<file path="src/rtl/alu_mult_sequencer_if.sv">
// Request/result and shared-ALU signals of the shift-add multiplier sequencer.
// slave = sequencer side, master = requester/ALU side.
interface alu_mult_sequencer_if #(
   parameter int unsigned WIDTH = 32
);
   logic             start;
   logic [WIDTH-1:0] opA;
   logic [WIDTH-1:0] opB;
   logic             busy;
   logic             done;
   logic [WIDTH-1:0] result;
   logic [2:0]       aluControl;
   logic [WIDTH-1:0] aluSrcA;
   logic [WIDTH-1:0] aluSrcB;
   logic [WIDTH-1:0] aluOut;

   modport slave (
      input  start, opA, opB, aluOut,
      output busy, done, result, aluControl, aluSrcA, aluSrcB
   );

   modport master (
      output start, opA, opB, aluOut,
      input  busy, done, result, aluControl, aluSrcA, aluSrcB
   );
endinterface

</file>
<file path="src/rtl/alu_mult_sequencer.sv">
// Multi-cycle unsigned multiplier (low WIDTH bits of opA*opB) that borrows the
// shared ALU for one ADD per iteration while busy.
module alu_mult_sequencer #(
   parameter int unsigned WIDTH      = 32,
   parameter bit          EARLY_EXIT = 1'b1
) (
   input  logic                 clk,
   input  logic                 rstN,
   alu_mult_sequencer_if.slave  bus
);
   localparam int unsigned CW = $clog2(WIDTH) + 1;

   typedef enum logic [1:0] {
      S_IDLE,
      S_ITER,
      S_DONE
   } state_t;

   state_t           r_state;
   state_t           w_next;
   logic [WIDTH-1:0] r_acc;
   logic [WIDTH-1:0] r_mcand;
   logic [WIDTH-1:0] r_mplier;
   logic [WIDTH-1:0] r_result;
   logic [CW-1:0]    r_count;
   logic [WIDTH-1:0] w_mplier_sh;
   logic             w_last;

   assign w_mplier_sh = r_mplier >> 1;

   always_comb begin
      w_last = (r_count == CW'(1)) || (EARLY_EXIT && (w_mplier_sh == '0));
      w_next = r_state;
      case (r_state)
         S_IDLE:  if (bus.start) w_next = S_ITER;
         S_ITER:  if (w_last) w_next = S_DONE;
         S_DONE:  w_next = S_IDLE;
         default: w_next = S_IDLE;
      endcase
   end

   always_comb begin
      bus.aluControl = 3'b000;
      bus.aluSrcA    = '0;
      bus.aluSrcB    = '0;
      if (r_state == S_ITER) begin
         bus.aluControl = 3'b010;
         bus.aluSrcA    = r_acc;
         bus.aluSrcB    = r_mplier[0] ? r_mcand : '0;
      end
   end

   assign bus.busy   = (r_state != S_IDLE);
   assign bus.done   = (r_state == S_DONE);
   assign bus.result = r_result;

   always_ff @(posedge clk or negedge rstN) begin
      if (!rstN) begin
         r_state  <= S_IDLE;
         r_acc    <= '0;
         r_mcand  <= '0;
         r_mplier <= '0;
         r_count  <= '0;
         r_result <= '0;
      end else begin
         r_state <= w_next;
         case (r_state)
            S_IDLE: begin
               if (bus.start) begin
                  r_acc    <= '0;
                  r_mcand  <= bus.opA;
                  r_mplier <= bus.opB;
                  r_count  <= CW'(WIDTH);
               end
            end
            S_ITER: begin
               r_acc    <= bus.aluOut;
               r_mcand  <= r_mcand << 1;
               r_mplier <= w_mplier_sh;
               r_count  <= r_count - CW'(1);
               // Result loads with the final sum so it is already valid while done is high.
               if (w_last) r_result <= bus.aluOut;
            end
            default: ;
         endcase
      end
   end
endmodule

</file>
<file path="src/flat_wrapper.sv">
// flat-port wrapper written by rule: the top's interface ports become plain ports
module alu_mult_sequencer_flat 
#(
   parameter int unsigned WIDTH      = 32,
   parameter bit          EARLY_EXIT = 1'b1
)
  (clk, rstN, bus_start, bus_opA, bus_opB, bus_aluOut, bus_busy, bus_done, bus_result, bus_aluControl, bus_aluSrcA, bus_aluSrcB);
  alu_mult_sequencer_if #(.WIDTH(WIDTH)) bus_i ();
  input  logic clk;
  input  logic rstN;
  input wire logic [$bits(bus_i.start)-1:0] bus_start;
  input wire logic [$bits(bus_i.opA)-1:0] bus_opA;
  input wire logic [$bits(bus_i.opB)-1:0] bus_opB;
  input wire logic [$bits(bus_i.aluOut)-1:0] bus_aluOut;
  output wire logic [$bits(bus_i.busy)-1:0] bus_busy;
  output wire logic [$bits(bus_i.done)-1:0] bus_done;
  output wire logic [$bits(bus_i.result)-1:0] bus_result;
  output wire logic [$bits(bus_i.aluControl)-1:0] bus_aluControl;
  output wire logic [$bits(bus_i.aluSrcA)-1:0] bus_aluSrcA;
  output wire logic [$bits(bus_i.aluSrcB)-1:0] bus_aluSrcB;
  assign bus_i.start = bus_start;
  assign bus_i.opA = bus_opA;
  assign bus_i.opB = bus_opB;
  assign bus_i.aluOut = bus_aluOut;
  assign bus_busy = bus_i.busy;
  assign bus_done = bus_i.done;
  assign bus_result = bus_i.result;
  assign bus_aluControl = bus_i.aluControl;
  assign bus_aluSrcA = bus_i.aluSrcA;
  assign bus_aluSrcB = bus_i.aluSrcB;
  alu_mult_sequencer #(.WIDTH(WIDTH), .EARLY_EXIT(EARLY_EXIT)) u_core (.clk(clk), .rstN(rstN), .bus(bus_i));
endmodule
</file>
<file path="config.mk">
export PLATFORM = ihp-sg13g2
export DESIGN_NAME = alu_mult_sequencer_flat
export DESIGN_NICKNAME = d
export VERILOG_FILES = /design/src/rtl/alu_mult_sequencer_if.sv /design/src/rtl/alu_mult_sequencer.sv /design/src/flat_wrapper.sv
export SDC_FILE = /design/constraint.sdc
export NUM_CORES = 1
export LEC_CHECK = 0
export CORE_UTILIZATION = 35
export CTS_CLUSTER_SIZE = 5
export DETAILED_ROUTE_END_ITERATION = 12
export DONT_BUFFER_PORTS = 1
export SLEW_MARGIN = 30
export SYNTH_ARGS = -nofsm -noshare
export SYNTH_HDL_FRONTEND = slang
export SYNTH_SLANG_ARGS = --single-unit
</file>
<file path="constraint.sdc">
create_clock -name clk -period 2.6 [get_ports clk]
set_input_delay 0.78 -clock clk [delete_from_list [all_inputs] [get_ports clk]]
set_output_delay 0.78 -clock clk [all_outputs]
set_load 0.1 [all_outputs]
</file>
### Word level (Yosys, flattened, before mapping)

Index checks and enable logic that the tools add are counted.

| storage, ports and cells | value |
|---|---|
| input port bits | 99 |
| logic and storage cells | 35 |
| output and inout bits | 101 |
| flip-flop bits (word level) | 136 |

| cells by class | value |
|---|---|
| add/sub/neg operators | 1 |
| reductions and logical operators | 8 |
| mux-type cells | 15 |
| eq/ne operators | 5 |

Operators by type and width:

| cell | count |
|---|---|
| 32-bit two-way mux | 6 |
| 32-bit one-hot mux with 2 select lines | 3 |
| 32-bit logical NOT | 1 |
| 6-bit one-hot mux with 2 select lines | 1 |
| 6-bit by 1-bit equality test with 1-bit output, second input constant | 1 |
| 2-bit two-way mux | 3 |
| 6-bit two-way mux | 1 |
| 2-bit AND reduction | 3 |
| 6-bit by 1-bit subtractor with 6-bit output, second input constant | 1 |
| 2-bit one-hot mux with 2 select lines | 1 |
| 2-bit nonzero test | 2 |
| 2-bit by 1-bit equality test with 1-bit output, second input constant | 1 |
| 2-bit equality test, second input constant | 1 |
| 2-bit logical NOT | 1 |
| 2-bit by 1-bit != test with 1-bit output, second input constant | 1 |
| 2-bit != test, second input constant | 1 |
| 1-bit logical OR | 1 |

### Depth between registers and ports, before layout

Gate-level depths: netlist of the first run.

| logic depth | value |
|---|---|
| word-level depth | 4 |
| mapped depth | 9 |
| gate-level depth less buffers | 5 |

### Least setup slack after synthesis of the first run

Ideal clock, no wire load.

| path | value |
|---|---|
| path type | register -> output |
| start point | reg u_core.r_state[1] |
| end point | out bus_done |
| buffers on the path | 3 |
| cell stages (with the launch flop) | 5 |
| path slack | 0.568 ns |
| required time | 1.820 ns |
| arrival | 1.252 ns |
| path through | dfrbpq_1 > buf_4 > buf_1 > buf_1 > nor2b_1 |

| on the way | value |
|---|---|
| word-level cells in the longest chain between the ends | 1 |

Ends and longest elaborated chain:

| element | RTL line | RTL |
|---|---|---|
| from (decl) | alu_mult_sequencer.sv:19 | `state_t r_state;` |
| from (signal assigned) | alu_mult_sequencer.sv:66 | `r_state <= w_next;` |
| 2-bit equality test | alu_mult_sequencer.sv:54 | `assign bus.done = (r_state == S_DONE);` |
| to (decl) | flat_wrapper.sv:16 | `output wire logic [$bits(bus_i.done)-1:0] bus_done;` |

Every way passes these cells.

### Worst setup path in the final report of the first run

| path | value |
|---|---|
| start point | reg u_core.r_state[1] |
| end point | out bus_aluSrcA[11] |

| on the way | value |
|---|---|
| word-level cells in the longest chain between the ends | 2 |

Ends and longest elaborated chain:

| element | RTL line | RTL |
|---|---|---|
| 2-bit by 1-bit equality test with 1-bit output | alu_mult_sequencer.sv:46 | `if (r_state == S_ITER) begin` |
| 32-bit two-way mux | alu_mult_sequencer.sv:46 |  |
| to (decl) | flat_wrapper.sv:19 | `output wire logic [$bits(bus_i.aluSrcA)-1:0] bus_aluSrcA;` |

Every way passes these cells.

==> reports/qor.yml, run 1 <==
ff2ff_setup_slack_ns: 0.72
synth_common_cells: "136 x dfrbpq_1, 103 x a22oi_1, 99 x and2_1"
cts-buffers-inserted: 49
ys_warn_count: 1
start_util: 0.357
reg2reg_to: "u_core.r_mplier[5]$_DFFE_PN0P_"
nNetsFinal: 983
reg2reg_depth: 9
synth-seq-area-share: 0.513
crit_path_max_fanout: 8
crit_chain: "nand2b_2 > inv_2 > buf_1 > buf_1 > buf_1 > and2_1 > buf_8"
cp_common_cell: "buf_1"
setup_viol: 0
core_area_um2: 36400
track_usage: 0.0757
powerDensity_nw_per_um2: 800
grt_pass1_wl_mm: 45.4
final_layout_size_suffix_gt1_frac: 0.131
vias: 5942
worstHoldPathType: "flip-flop to flip-flop"
worst_slew_pin_slew_ns: 0.523
antenna_found_initial: 0
slew_viol_final: 0
synth_area_leaders: "dfrbpq_1 51%, a22oi_1 8.6%, mux2_1 8.2%"
synth_top_area_cell: "dfrbpq_1"
yosysUniqueCellTypes: 27
cp-endpoint: "bus_aluSrcA[11]"
arrival_ns: 1.62
cts.sinks: 136
drt_iter0_drc: 362
max-cap-violations: 0
clkTransAtPathRegs_ns: 0.02
ios: 200
placed_cell_area_um2: 14500
dp_hpwl_mm: 22.0
fmax_ghz: 0.417
synthFlopType: "dfrbpq_1"
preCtsSetupSlack_ns: 0.467
holdWs_ns: 0.305
maxSlewHeadroom: 0.791
leakage_nw: 1410
status: "finished, violations left"
final.period_utilization: 0.922
gp_congestion: 0.539
grt_overflow: 0
drt-total-wl_mm: 29.6
required_ns: 1.82
grt_max_degree: 137
skew_ns: 0.0119
yosysMostFrequentCell: "dfrbpq_1"
syn_to_final_growth_pct: 23.4
endpoint_kind: "primary output"
cp-startpoint: "u_core.r_state[1]$_DFFE_PN0P_"
crit_type: "flip-flop to primary output"
clock_path_buffers: 3
synth_top_area_frac: 0.513
netlist_area_um2: 13000
firstDrtPassIters: 6
drt-wirelength-per-cell_um: 33.3
peakVddDrop_mv: 9.46
htreeDepth: 5
cts_tree: "built"
cts-root-buf: "buf_8"
crit_slowest_cell: "dfrbpq_1"
rsz0062_at_grt: "no"
synth_seq_cells: 136
highest_layer: "Metal4"
drcViolationCount: 0
grt_pass1_vias: 6245
rows: 50
fin_area_um2: 16000
cp-start-kind: "flip-flop"
drt-vias-per-instance: 6.68
layout_min_cycle_time_ns: 2.40
die_h_um: 228
finalHoldViolations: 0
drv_fanout: 1
port_buffers: 0
diodes: 0
num_tap_cells: 0
max_stage_delay_ns: 0.22
violations: "max-fanout violations"
total_power_w: 0.0128
setup_tns_ns: 0
antenna_left: 0
worst_slack_ns: 0.203
synth_cells: 750
die-area_um2: 51900
route.metal3.wl_mm: 13.9
wl_metal4_um: 548
wl_metal2_mm: 15.2
clock_latency_ns: 0.37
avgSynthCellArea_um2: 17.3
die_x_um: 228
r2r_start: "u_core.r_state[1]$_DFFE_PN0P_"
==> registers in the layout, summed over array words and instances, names as in the netlist <==
| register | flops |
|---|---|
| u_core.bus.result | 32 |
| u_core.r_acc | 32 |
| u_core.r_count | 6 |
| u_core.r_mcand | 32 |
| u_core.r_mplier | 32 |
| u_core.r_state | 2 |
==> cell usage in the layout (no fill, tap or decap), types with 7 or more instances in the layout <==
cell type	n
a21o_1	35
a21oi_1	35
a22oi_1	103
and2_1	98
buf_1	97
buf_16	16
buf_8	97
dfrbpq_1	136
inv_1	45
mux2_1	59
nand3_1	64
nor4_1	7
o21ai_1	72
==> power breakdown <==
part | total, W | switching [W] | internal (W)
logic | 0.00511 | 0.00306 | 0.00205
clock network | 0.00260 | 0.000765 | 0.00183
registers | 0.00513 | 0.00111 | 0.00402
==> worst max-delay path, delay by kind of cell (launching register included) <==
| family | cells | cell delay [ns] |
|---|---|---|
| and+or+nand+nor | 2 | 0.35 |
| DFF | 1 | 0.22 |
| buffers and inverters | 5 | 0.68 |
==> cell families after synthesis <==
logic type,Yosys count,synth area share
simple gates,192,0.137
flops,136,0.513
buf+inv,117,0.0729
compound gates,245,0.195
mux,59,0.0824
other cells,1,0.000558
==> cell type report <==
cell class,instances,area (um^2)
Fill cell,2120,20300
Tie cell,2,14.5
Clock inverter,8,43.5
Timing Repair Buffer,161,2210
Clock buffer,49,1500
Inverter,38,209
Sequential cell,136,6660
Multi-Input combinational cell,496,5390
==> metrics by stage <==
step                      cells   util
after floorplan             751      -
after global routing        890  0.441
after CTS                   890  0.441
after global placement      833  0.398
final                       890  0.441
after detailed placement    833  0.398
==> per-layer routing <==
metal	vias to the layer above	GRT usage
Metal1	3070	-
Metal2	2759	0.182
Metal3	113	0.126
Metal4	0	0
Metal5	-	0
==> how the worst min path moves through the flow <==
| stage | cells past startpoint | endpoint | startpoint |
|---|---|---|---|
| final | 1 | u_core.r_acc[18]$_DFFE_PN0P_ | u_core.r_acc[18]$_DFFE_PN0P_ |
| after global routing | 1 | u_core.r_acc[4]$_DFFE_PN0P_ | u_core.r_acc[4]$_DFFE_PN0P_ |
| after CTS | 1 | u_core.r_acc[27]$_DFFE_PN0P_ | u_core.r_acc[27]$_DFFE_PN0P_ |
| after detailed placement | 1 | u_core.r_acc[27]$_DFFE_PN0P_ | u_core.r_acc[27]$_DFFE_PN0P_ |
| after global placement | 1 | u_core.r_acc[26]$_DFFE_PN0P_ | u_core.r_acc[26]$_DFFE_PN0P_ |
| after floorplan | 2 | u_core.r_mcand[0]$_DFFE_PN0P_ | u_core.r_mcand[0]$_DFFE_PN0P_ |
==> repair_timing <==
| action | 4_1_cts | 5_1_grt |
|---|---|---|
| setup buffers | 0 | 0 |
| gates resized for setup | 0 | 2 |
| setup endpoints to repair | 0 | 18 |
| hold buffers | 0 | 0 |
Note: power is estimated with default switching activity, not from simulation.
==> run 2, diff against run 1 <==
--- a/config.mk
+++ b/config.mk
@@ -9,6 +9,7 @@
 export CTS_CLUSTER_SIZE = 5
 export DETAILED_ROUTE_END_ITERATION = 12
 export DONT_BUFFER_PORTS = 1
+export PLACE_DENSITY = 0.46
 export SLEW_MARGIN = 30
 export SYNTH_ARGS = -nofsm -noshare
 export SYNTH_HDL_FRONTEND = slang
==> run 2 against run 1 <==
  * The flow still finishes with violations (max-fanout violations)
  * Critical path type unchanged
  * Hold slack better by 0.0017 ns
  * Critical path depth did not move
  * Clock skew is 0.0075 ns lower
==> reports/qor.yml, run 2 (synthesis gave the netlist of run 1 again) <==
grt_pass1_wl_mm: 47.0  # +3.6%
endpoint_kind: "primary output"
die-area_um2: 51900  # unchanged
htreeDepth: 5  # unchanged
setup_viol: 0  # unchanged
port_buffers: 0  # unchanged
drt-vias-per-instance: 6.71  # +0.43%
grt_use_metal2: 0.187  # +0.00497
maxSlewHeadroom: 0.760  # -0.0311
core_area_um2: 36400  # unchanged
layout_common_cells: "136 x dfrbpq_1, 103 x a22oi_1, 98 x and2_1, 98 x buf_8, 89 x buf_1"
postCtsSetupRepairBufs: 0  # unchanged
gp_congestion: 0.525  # -2.5%
worstHoldPathType: "flip-flop to flip-flop"
pwr-share-clk: 0.202  # about the same
worst_slew_pin_slew_ns: 0.601  # +0.0781 ns
fin_util: 0.441  # +0.000548
die_x_um: 228  # unchanged
leakage_nw: 1400  # -0.63%
crit_type: "flip-flop to primary output"
powerDensity_nw_per_um2: 801  # about the same
p_sw_w: 0.00495  # +0.34%
placed_cells: 832  # -0.12%
seqPwrFrac: 0.400  # about the same
holdWs_ns: 0.307  # +0.00166 ns
drv_fanout: 1  # unchanged
layout_min_cycle_time_ns: 2.43  # +0.0356 ns
cts-buffers-inserted: 49  # unchanged
antenna_found_initial: 0  # unchanged
firstDrtPassIters: 4  # -2
final_cells: 889  # -0.11%
final_layout_size_suffix_gt1_frac: 0.139  # +0.00802
p_int_w: 0.00790  # about the same
swShare: 0.385  # +0.000598
clock_latency_ns: 0.37  # about the same
syn_to_final_growth_pct: 23.5
use_metal4: 0.000674  # +0.000674
skew_ns: 0.00439  # -0.00747 ns
dp_hpwl_mm: 23.6  # +7.0%
rows: 50  # unchanged
track_usage: 0.0790  # +0.00330
vias: 5961  # +0.32%
fmax_ghz: 0.411  # -1.5%
required_ns: 1.82  # about the same
violations: "max-fanout violations"
max-cap-violations: 0  # unchanged
nNetsFinal: 982  # -0.10%
layout_commonest_cell: "dfrbpq_1"
status: "finished, violations left"
drcViolationCount: 0  # unchanged
ios: 200  # unchanged
arrival_ns: 1.65  # +0.03 ns
peakVddDrop_mv: 8.16  # -14%
globalRoute.busiestLayer: "Metal2"
use_metal3: 0.133  # +0.00729
diodes: 0  # unchanged
crit_path_max_fanout: 8  # unchanged
cts.sinks: 136  # unchanged
p_comb_frac: 0.398  # about the same
drt_iter0_drc: 287  # -21%
grt_overflow: 0  # unchanged
final.period_utilization: 0.936  # +0.0137
clock_path_buffers: 3  # unchanged
num_tap_cells: 0  # unchanged
cp-start-kind: "flip-flop"
cts-root-buf: "buf_8"
grt_pass1_vias: 6328  # +1.3%
clkTransAtPathRegs_ns: 0.02  # about the same
grt_max_degree: 137  # unchanged
n_fill_cell: 2161  # +1.9%
setup_tns_ns: 0  # unchanged
total_power_w: 0.0129  # +0.18%
finalHoldViolations: 0  # unchanged
drt-wirelength-per-cell_um: 35.0  # +5.2%
antenna_left: 0  # unchanged
die_h_um: 228  # unchanged
drt-total-wl_mm: 31.1  # +5.0%
slew_viol_final: 0  # unchanged
start_util: 0.357  # unchanged
cts_tree: "built"
-- run 2: cell types whose count changed in the layout (fill, tap and decap cells not counted), sizes merged --
cell,before,now
buf,210,209
-- run 2: routing by layer --
metal	wire length, um	up-vias
Metal1	-	3074
Metal2	16100	2807
Metal3	14700	80
Metal4	313	0
Metal5	0	-
-- run 2: cell type report --
class	instances	area (um^2)	area share
Clock buffer	49	1500	0.0937
Inverter	38	209	0.0130
Clock inverter	8	43.5	0.00271
Multi-Input combinational cell	496	5390	0.336
Tie cell	2	14.5	0.000904
Timing Repair Buffer	160	2230	0.139
Sequential cell	136	6660	0.415
-- run 2: worst max-delay path, cell delays in order (launching register included) --
cell and delay [ns]:
dfrbpq_1 0.22, nand2b_2 0.19, inv_2 0.14, and2_2 0.19, buf_2 0.15, buf_1 0.15
and2_1 0.14, buf_8 0.11
-- run 2: worst paths after layout --
check                                               from                              end  slack, ns  cells after the start
setup reg to reg           u_core.r_state[1]$_DFFE_PN0P_  u_core.r_mplier[22]$_DFFE_PN0P_       0.49                      9
max in group asynchronous                           rstN  u_core.r_mplier[15]$_DFFE_PN0P_       1.96                      0
setup / recovery           u_core.r_state[1]$_DFFE_PN0P_                  bus_aluSrcB[28]       0.17                      7
hold / removal              u_core.r_acc[13]$_DFFE_PN0P_     u_core.r_acc[13]$_DFFE_PN0P_       0.31                      1
hold reg to reg             u_core.r_acc[13]$_DFFE_PN0P_     u_core.r_acc[13]$_DFFE_PN0P_       0.31                      1
min in group asynchronous                           rstN      u_core.r_acc[7]$_DFFE_PN0P_       0.53                      0
-- run 2: timing repair --
| item | CTS | global route |
|---|---|---|
| gates resized for setup | 0 | 2 |
| hold buffers | 0 | 0 |
| endpoints found under the setup margin | 0 | 26 |
-- run 2: stage by stage --
stage                     cell area [um^2]  setup slack (ns)
final                                16100             0.167
after global routing                 16100           -0.0210
after CTS                            16100           0.00345
after detailed placement             14500             0.403
after global placement               14500             0.494
after floorplan                      13000             0.568
-- run 2: power by group through the flow --
stage	clock (W)	combinational, W	sequential, W
floorplan	0	0.00367	0.00494
global placement	0	0.00508	0.00515
detailed placement	0	0.00513	0.00516
CTS	0.00264	0.00515	0.00515
global route	0.00274	0.00545	0.00523
finish	0.00260	0.00512	0.00514
==> run 3, diff against run 2 <==
--- a/config.mk
+++ b/config.mk
@@ -6,10 +6,10 @@
 export NUM_CORES = 1
 export LEC_CHECK = 0
 export CORE_UTILIZATION = 35
-export CTS_CLUSTER_SIZE = 5
+export CTS_CLUSTER_SIZE = 6
 export DETAILED_ROUTE_END_ITERATION = 12
 export DONT_BUFFER_PORTS = 1
-export PLACE_DENSITY = 0.46
+export PLACE_DENSITY = 0.48
 export SLEW_MARGIN = 30
 export SYNTH_ARGS = -nofsm -noshare
 export SYNTH_HDL_FRONTEND = slang
==> constraint.sdc (replaced) <==
create_clock -name clk -period 2.1 [get_ports clk]
set_input_delay 0.63 -clock clk [delete_from_list [all_inputs] [get_ports clk]]
set_output_delay 0.63 -clock clk [all_outputs]
set_load 0.1 [all_outputs]
==> run 3 against run 2 <==
  * The flow still finishes with violations (max-fanout violations)
  * Non-clock buffer count is 13 higher
  * First-iteration DRC count fell by 10%
  * Critical path depth grew 1
  * Register-to-register slack improved by 0.06 ns
  * Sequential power is 24% higher
  * Core utilization rose by 0.37 points
  * Power is 25% higher
  * Wire length shrank 0.80%
  * Die area stayed put
  * Critical path type unchanged
  * Critical endpoint is now bus_aluSrcA[9]
  * Largest power group is now combinational cells
==> reports/qor.yml, run 3 (synthesis gave the netlist of run 1 again) <==
status: "finished, violations left"
violations: "max-fanout violations"
skew_ns: 0.00546  # +0.00107 ns
slew_viol_final: 0  # unchanged
layout_common_cells: "134 x dfrbpq_1, 103 x a22oi_1, 99 x buf_8"
setup_tns_ns: 0  # unchanged
peakVddDrop_mv: 12.7  # +55%
arrival_ns: 1.34  # -0.31 ns
n_fill_cell: 2121  # -1.9%
max_stage_delay_ns: 0.21  # about the same
worstHoldPathType: "flip-flop to flip-flop"
nNetsFinal: 995  # +1.3%
cts-root-buf: "buf_8"
htreeDepth: 5  # unchanged
drt-vias-per-instance: 6.77  # +0.97%
p_sw_w: 0.00615  # +24%
final.period_utilization: 0.938
ios: 200  # unchanged
cts-buffers-inserted: 49  # unchanged
seqPwrFrac: 0.397  # -0.003
clock_latency_ns: 0.37  # about the same
use_metal3: 0.130  # -0.00318
crit_chain: "nand2b_1 > inv_2 > buf_8 > buf_8 > buf_2 > buf_4 > and2_1 > buf_8"
start_util: 0.357  # unchanged
drv_fanout: 1  # unchanged
cts_hold_buf: 0  # unchanged
die_x_um: 228  # unchanged
placed_cell_area_um2: 14600  # +0.59%
firstDrtPassIters: 4  # unchanged
swShare: 0.383  # -0.00177
clkTransAtPathRegs_ns: 0.03  # about the same
core_area_um2: 36400  # unchanged
globalRoute.busiestLayer: "Metal2"
rsz0062_at_grt: "no"
crit_slowest_cell: "dfrbpq_2"
pwr-share-clk: 0.201  # about the same
leakage_nw: 1400  # -0.13%
grt_pass1_vias: 6341  # +0.21%
cp_common_cell: "buf_8"
cp-start-kind: "flip-flop"
dp_hpwl_mm: 23.2  # -1.5%
num_tap_cells: 0  # unchanged
regArea_um2: 6670  # about the same
endpoint_kind: "primary output"
p_comb_frac: 0.403  # +0.005
layout_min_cycle_time_ns: 1.97
max-cap-violations: 0  # unchanged
cts_tree: "built"
preCtsSetupSlack_ns: 0.380  # -0.0234 ns
worst_slew_pin_slew_ns: 0.515  # -0.0865 ns
drt-wirelength-per-cell_um: 34.3  # -2.2%
layout_commonest_cell: "dfrbpq_1"
powerDensity_nw_per_um2: 990  # +24%
rows: 50  # unchanged
antenna_left: 0  # unchanged
fin_area_um2: 16200  # +0.84%
antenna_found_initial: 0  # unchanged
worst_slack_ns: 0.131  # -0.0358 ns
drt-total-wl_mm: 30.9  # -0.80%
die-area_um2: 51900  # unchanged
maxSlewHeadroom: 0.795  # +0.0345
crit_path_max_fanout: 8  # unchanged
multi_input_area_um2: 5390  # -0.10%
die_h_um: 228  # unchanged
diodes: 0  # unchanged
syn_to_final_growth_pct: 24.5
clock_path_buffers: 3  # unchanged
setup_viol: 0  # unchanged
grt_max_degree: 137  # unchanged
drt_iter0_drc: 257  # -10%
use_metal4: 0.00227  # +0.00160
crit_type: "flip-flop to primary output"
finalHoldViolations: 0  # unchanged
vias: 6107  # +2.4%
fmax_ghz: 0.508
grt_pass1_wl_mm: 46.8  # -0.41%
cts.sinks: 136  # unchanged
required_ns: 1.47  # -0.35 ns
track_usage: 0.0785  # -0.000559
port_buffers: 0  # unchanged
grt_overflow: 0  # unchanged
p_int_w: 0.00988  # +25%
grt_use_metal2: 0.187  # about the same
final_layout_size_suffix_gt1_frac: 0.149  # +0.00908
drcViolationCount: 0  # unchanged
postCtsSetupRepairBufs: 0  # unchanged
gp_congestion: 0.536  # +2.0%
run 3: changes by cell type in the layout (fill, tap and decap cells not counted), sizes merged:
cell  previous run  this run
buf            209       222
run 3: final cells by class:
cell class              count  share of cell area
flip-flops and latches    136               0.412
multi-input cells         496               0.333
repair buffers            173               0.146
clock buffers              49              0.0929
inverters                  38              0.0129
clock inverters             8             0.00269
tie cells                   2            0.000896
run 3: path summary, 6_finish.rpt:
kind	from	end	slack, ns	depth (start not counted)
max	u_core.r_state[1]$_DFFE_PN0P_	bus_aluSrcA[9]	0.13	8
max in group asynchronous	rstN	u_core.r_acc[29]$_DFFE_PN0P_	1.57	0
min reg2reg	u_core.r_state[0]$_DFFE_PN0P_	u_core.r_state[0]$_DFFE_PN0P_	0.30	1
min	u_core.r_state[0]$_DFFE_PN0P_	u_core.r_state[0]$_DFFE_PN0P_	0.30	1
min in group asynchronous	rstN	u_core.r_acc[8]$_DFFE_PN0P_	0.39	0
max reg2reg	u_core.r_mplier[23]$_DFFE_PN0P_	u_core.bus.result[5]$_DFFE_PN0P_	0.55	6
run 3: power groups by stage:
stage	Combinational, W	Clock [W]	Sequential (W)
floorplan	0.00455	0	0.00612
global placement	0.00634	0	0.00638
detailed placement	0.00640	0	0.00639
CTS	0.00645	0.00325	0.00638
global route	0.00689	0.00338	0.00647
finish	0.00645	0.00322	0.00636
run 3: timing repair:
action	CTS	global route
resized for setup	4	9
setup endpoints to repair	24	40
endpoints found under the hold margin	0	0
run 3: worst max-delay path, delay by kind of cell (launching register included):
kind / cells / cell delay, ns
buffers and inverters: 6 / 0.54
DFF: 1 / 0.21
and+or+nand+nor: 2 / 0.23
run 3: layer usage:
layer | part of all wire | vias up | wire [um]
Metal3 | 0.47 | 109 | 14400
Metal4 | 0.021 | 0 | 659
Metal2 | 0.51 | 2899 | 15800
Metal1 | - | 3099 | -
Metal5 | 0 | - | 0
run 3: per-stage QoR:
step,total power [W],utilization,hold slack [ns],instances
after floorplan,0.0107,-,0.289,751
after global placement,0.0127,0.401,0.297,844
after detailed placement,0.0128,0.401,0.301,844
after CTS,0.0161,0.444,0.309,901
after global routing,0.0167,0.445,0.312,902
final,0.0160,0.445,0.304,902
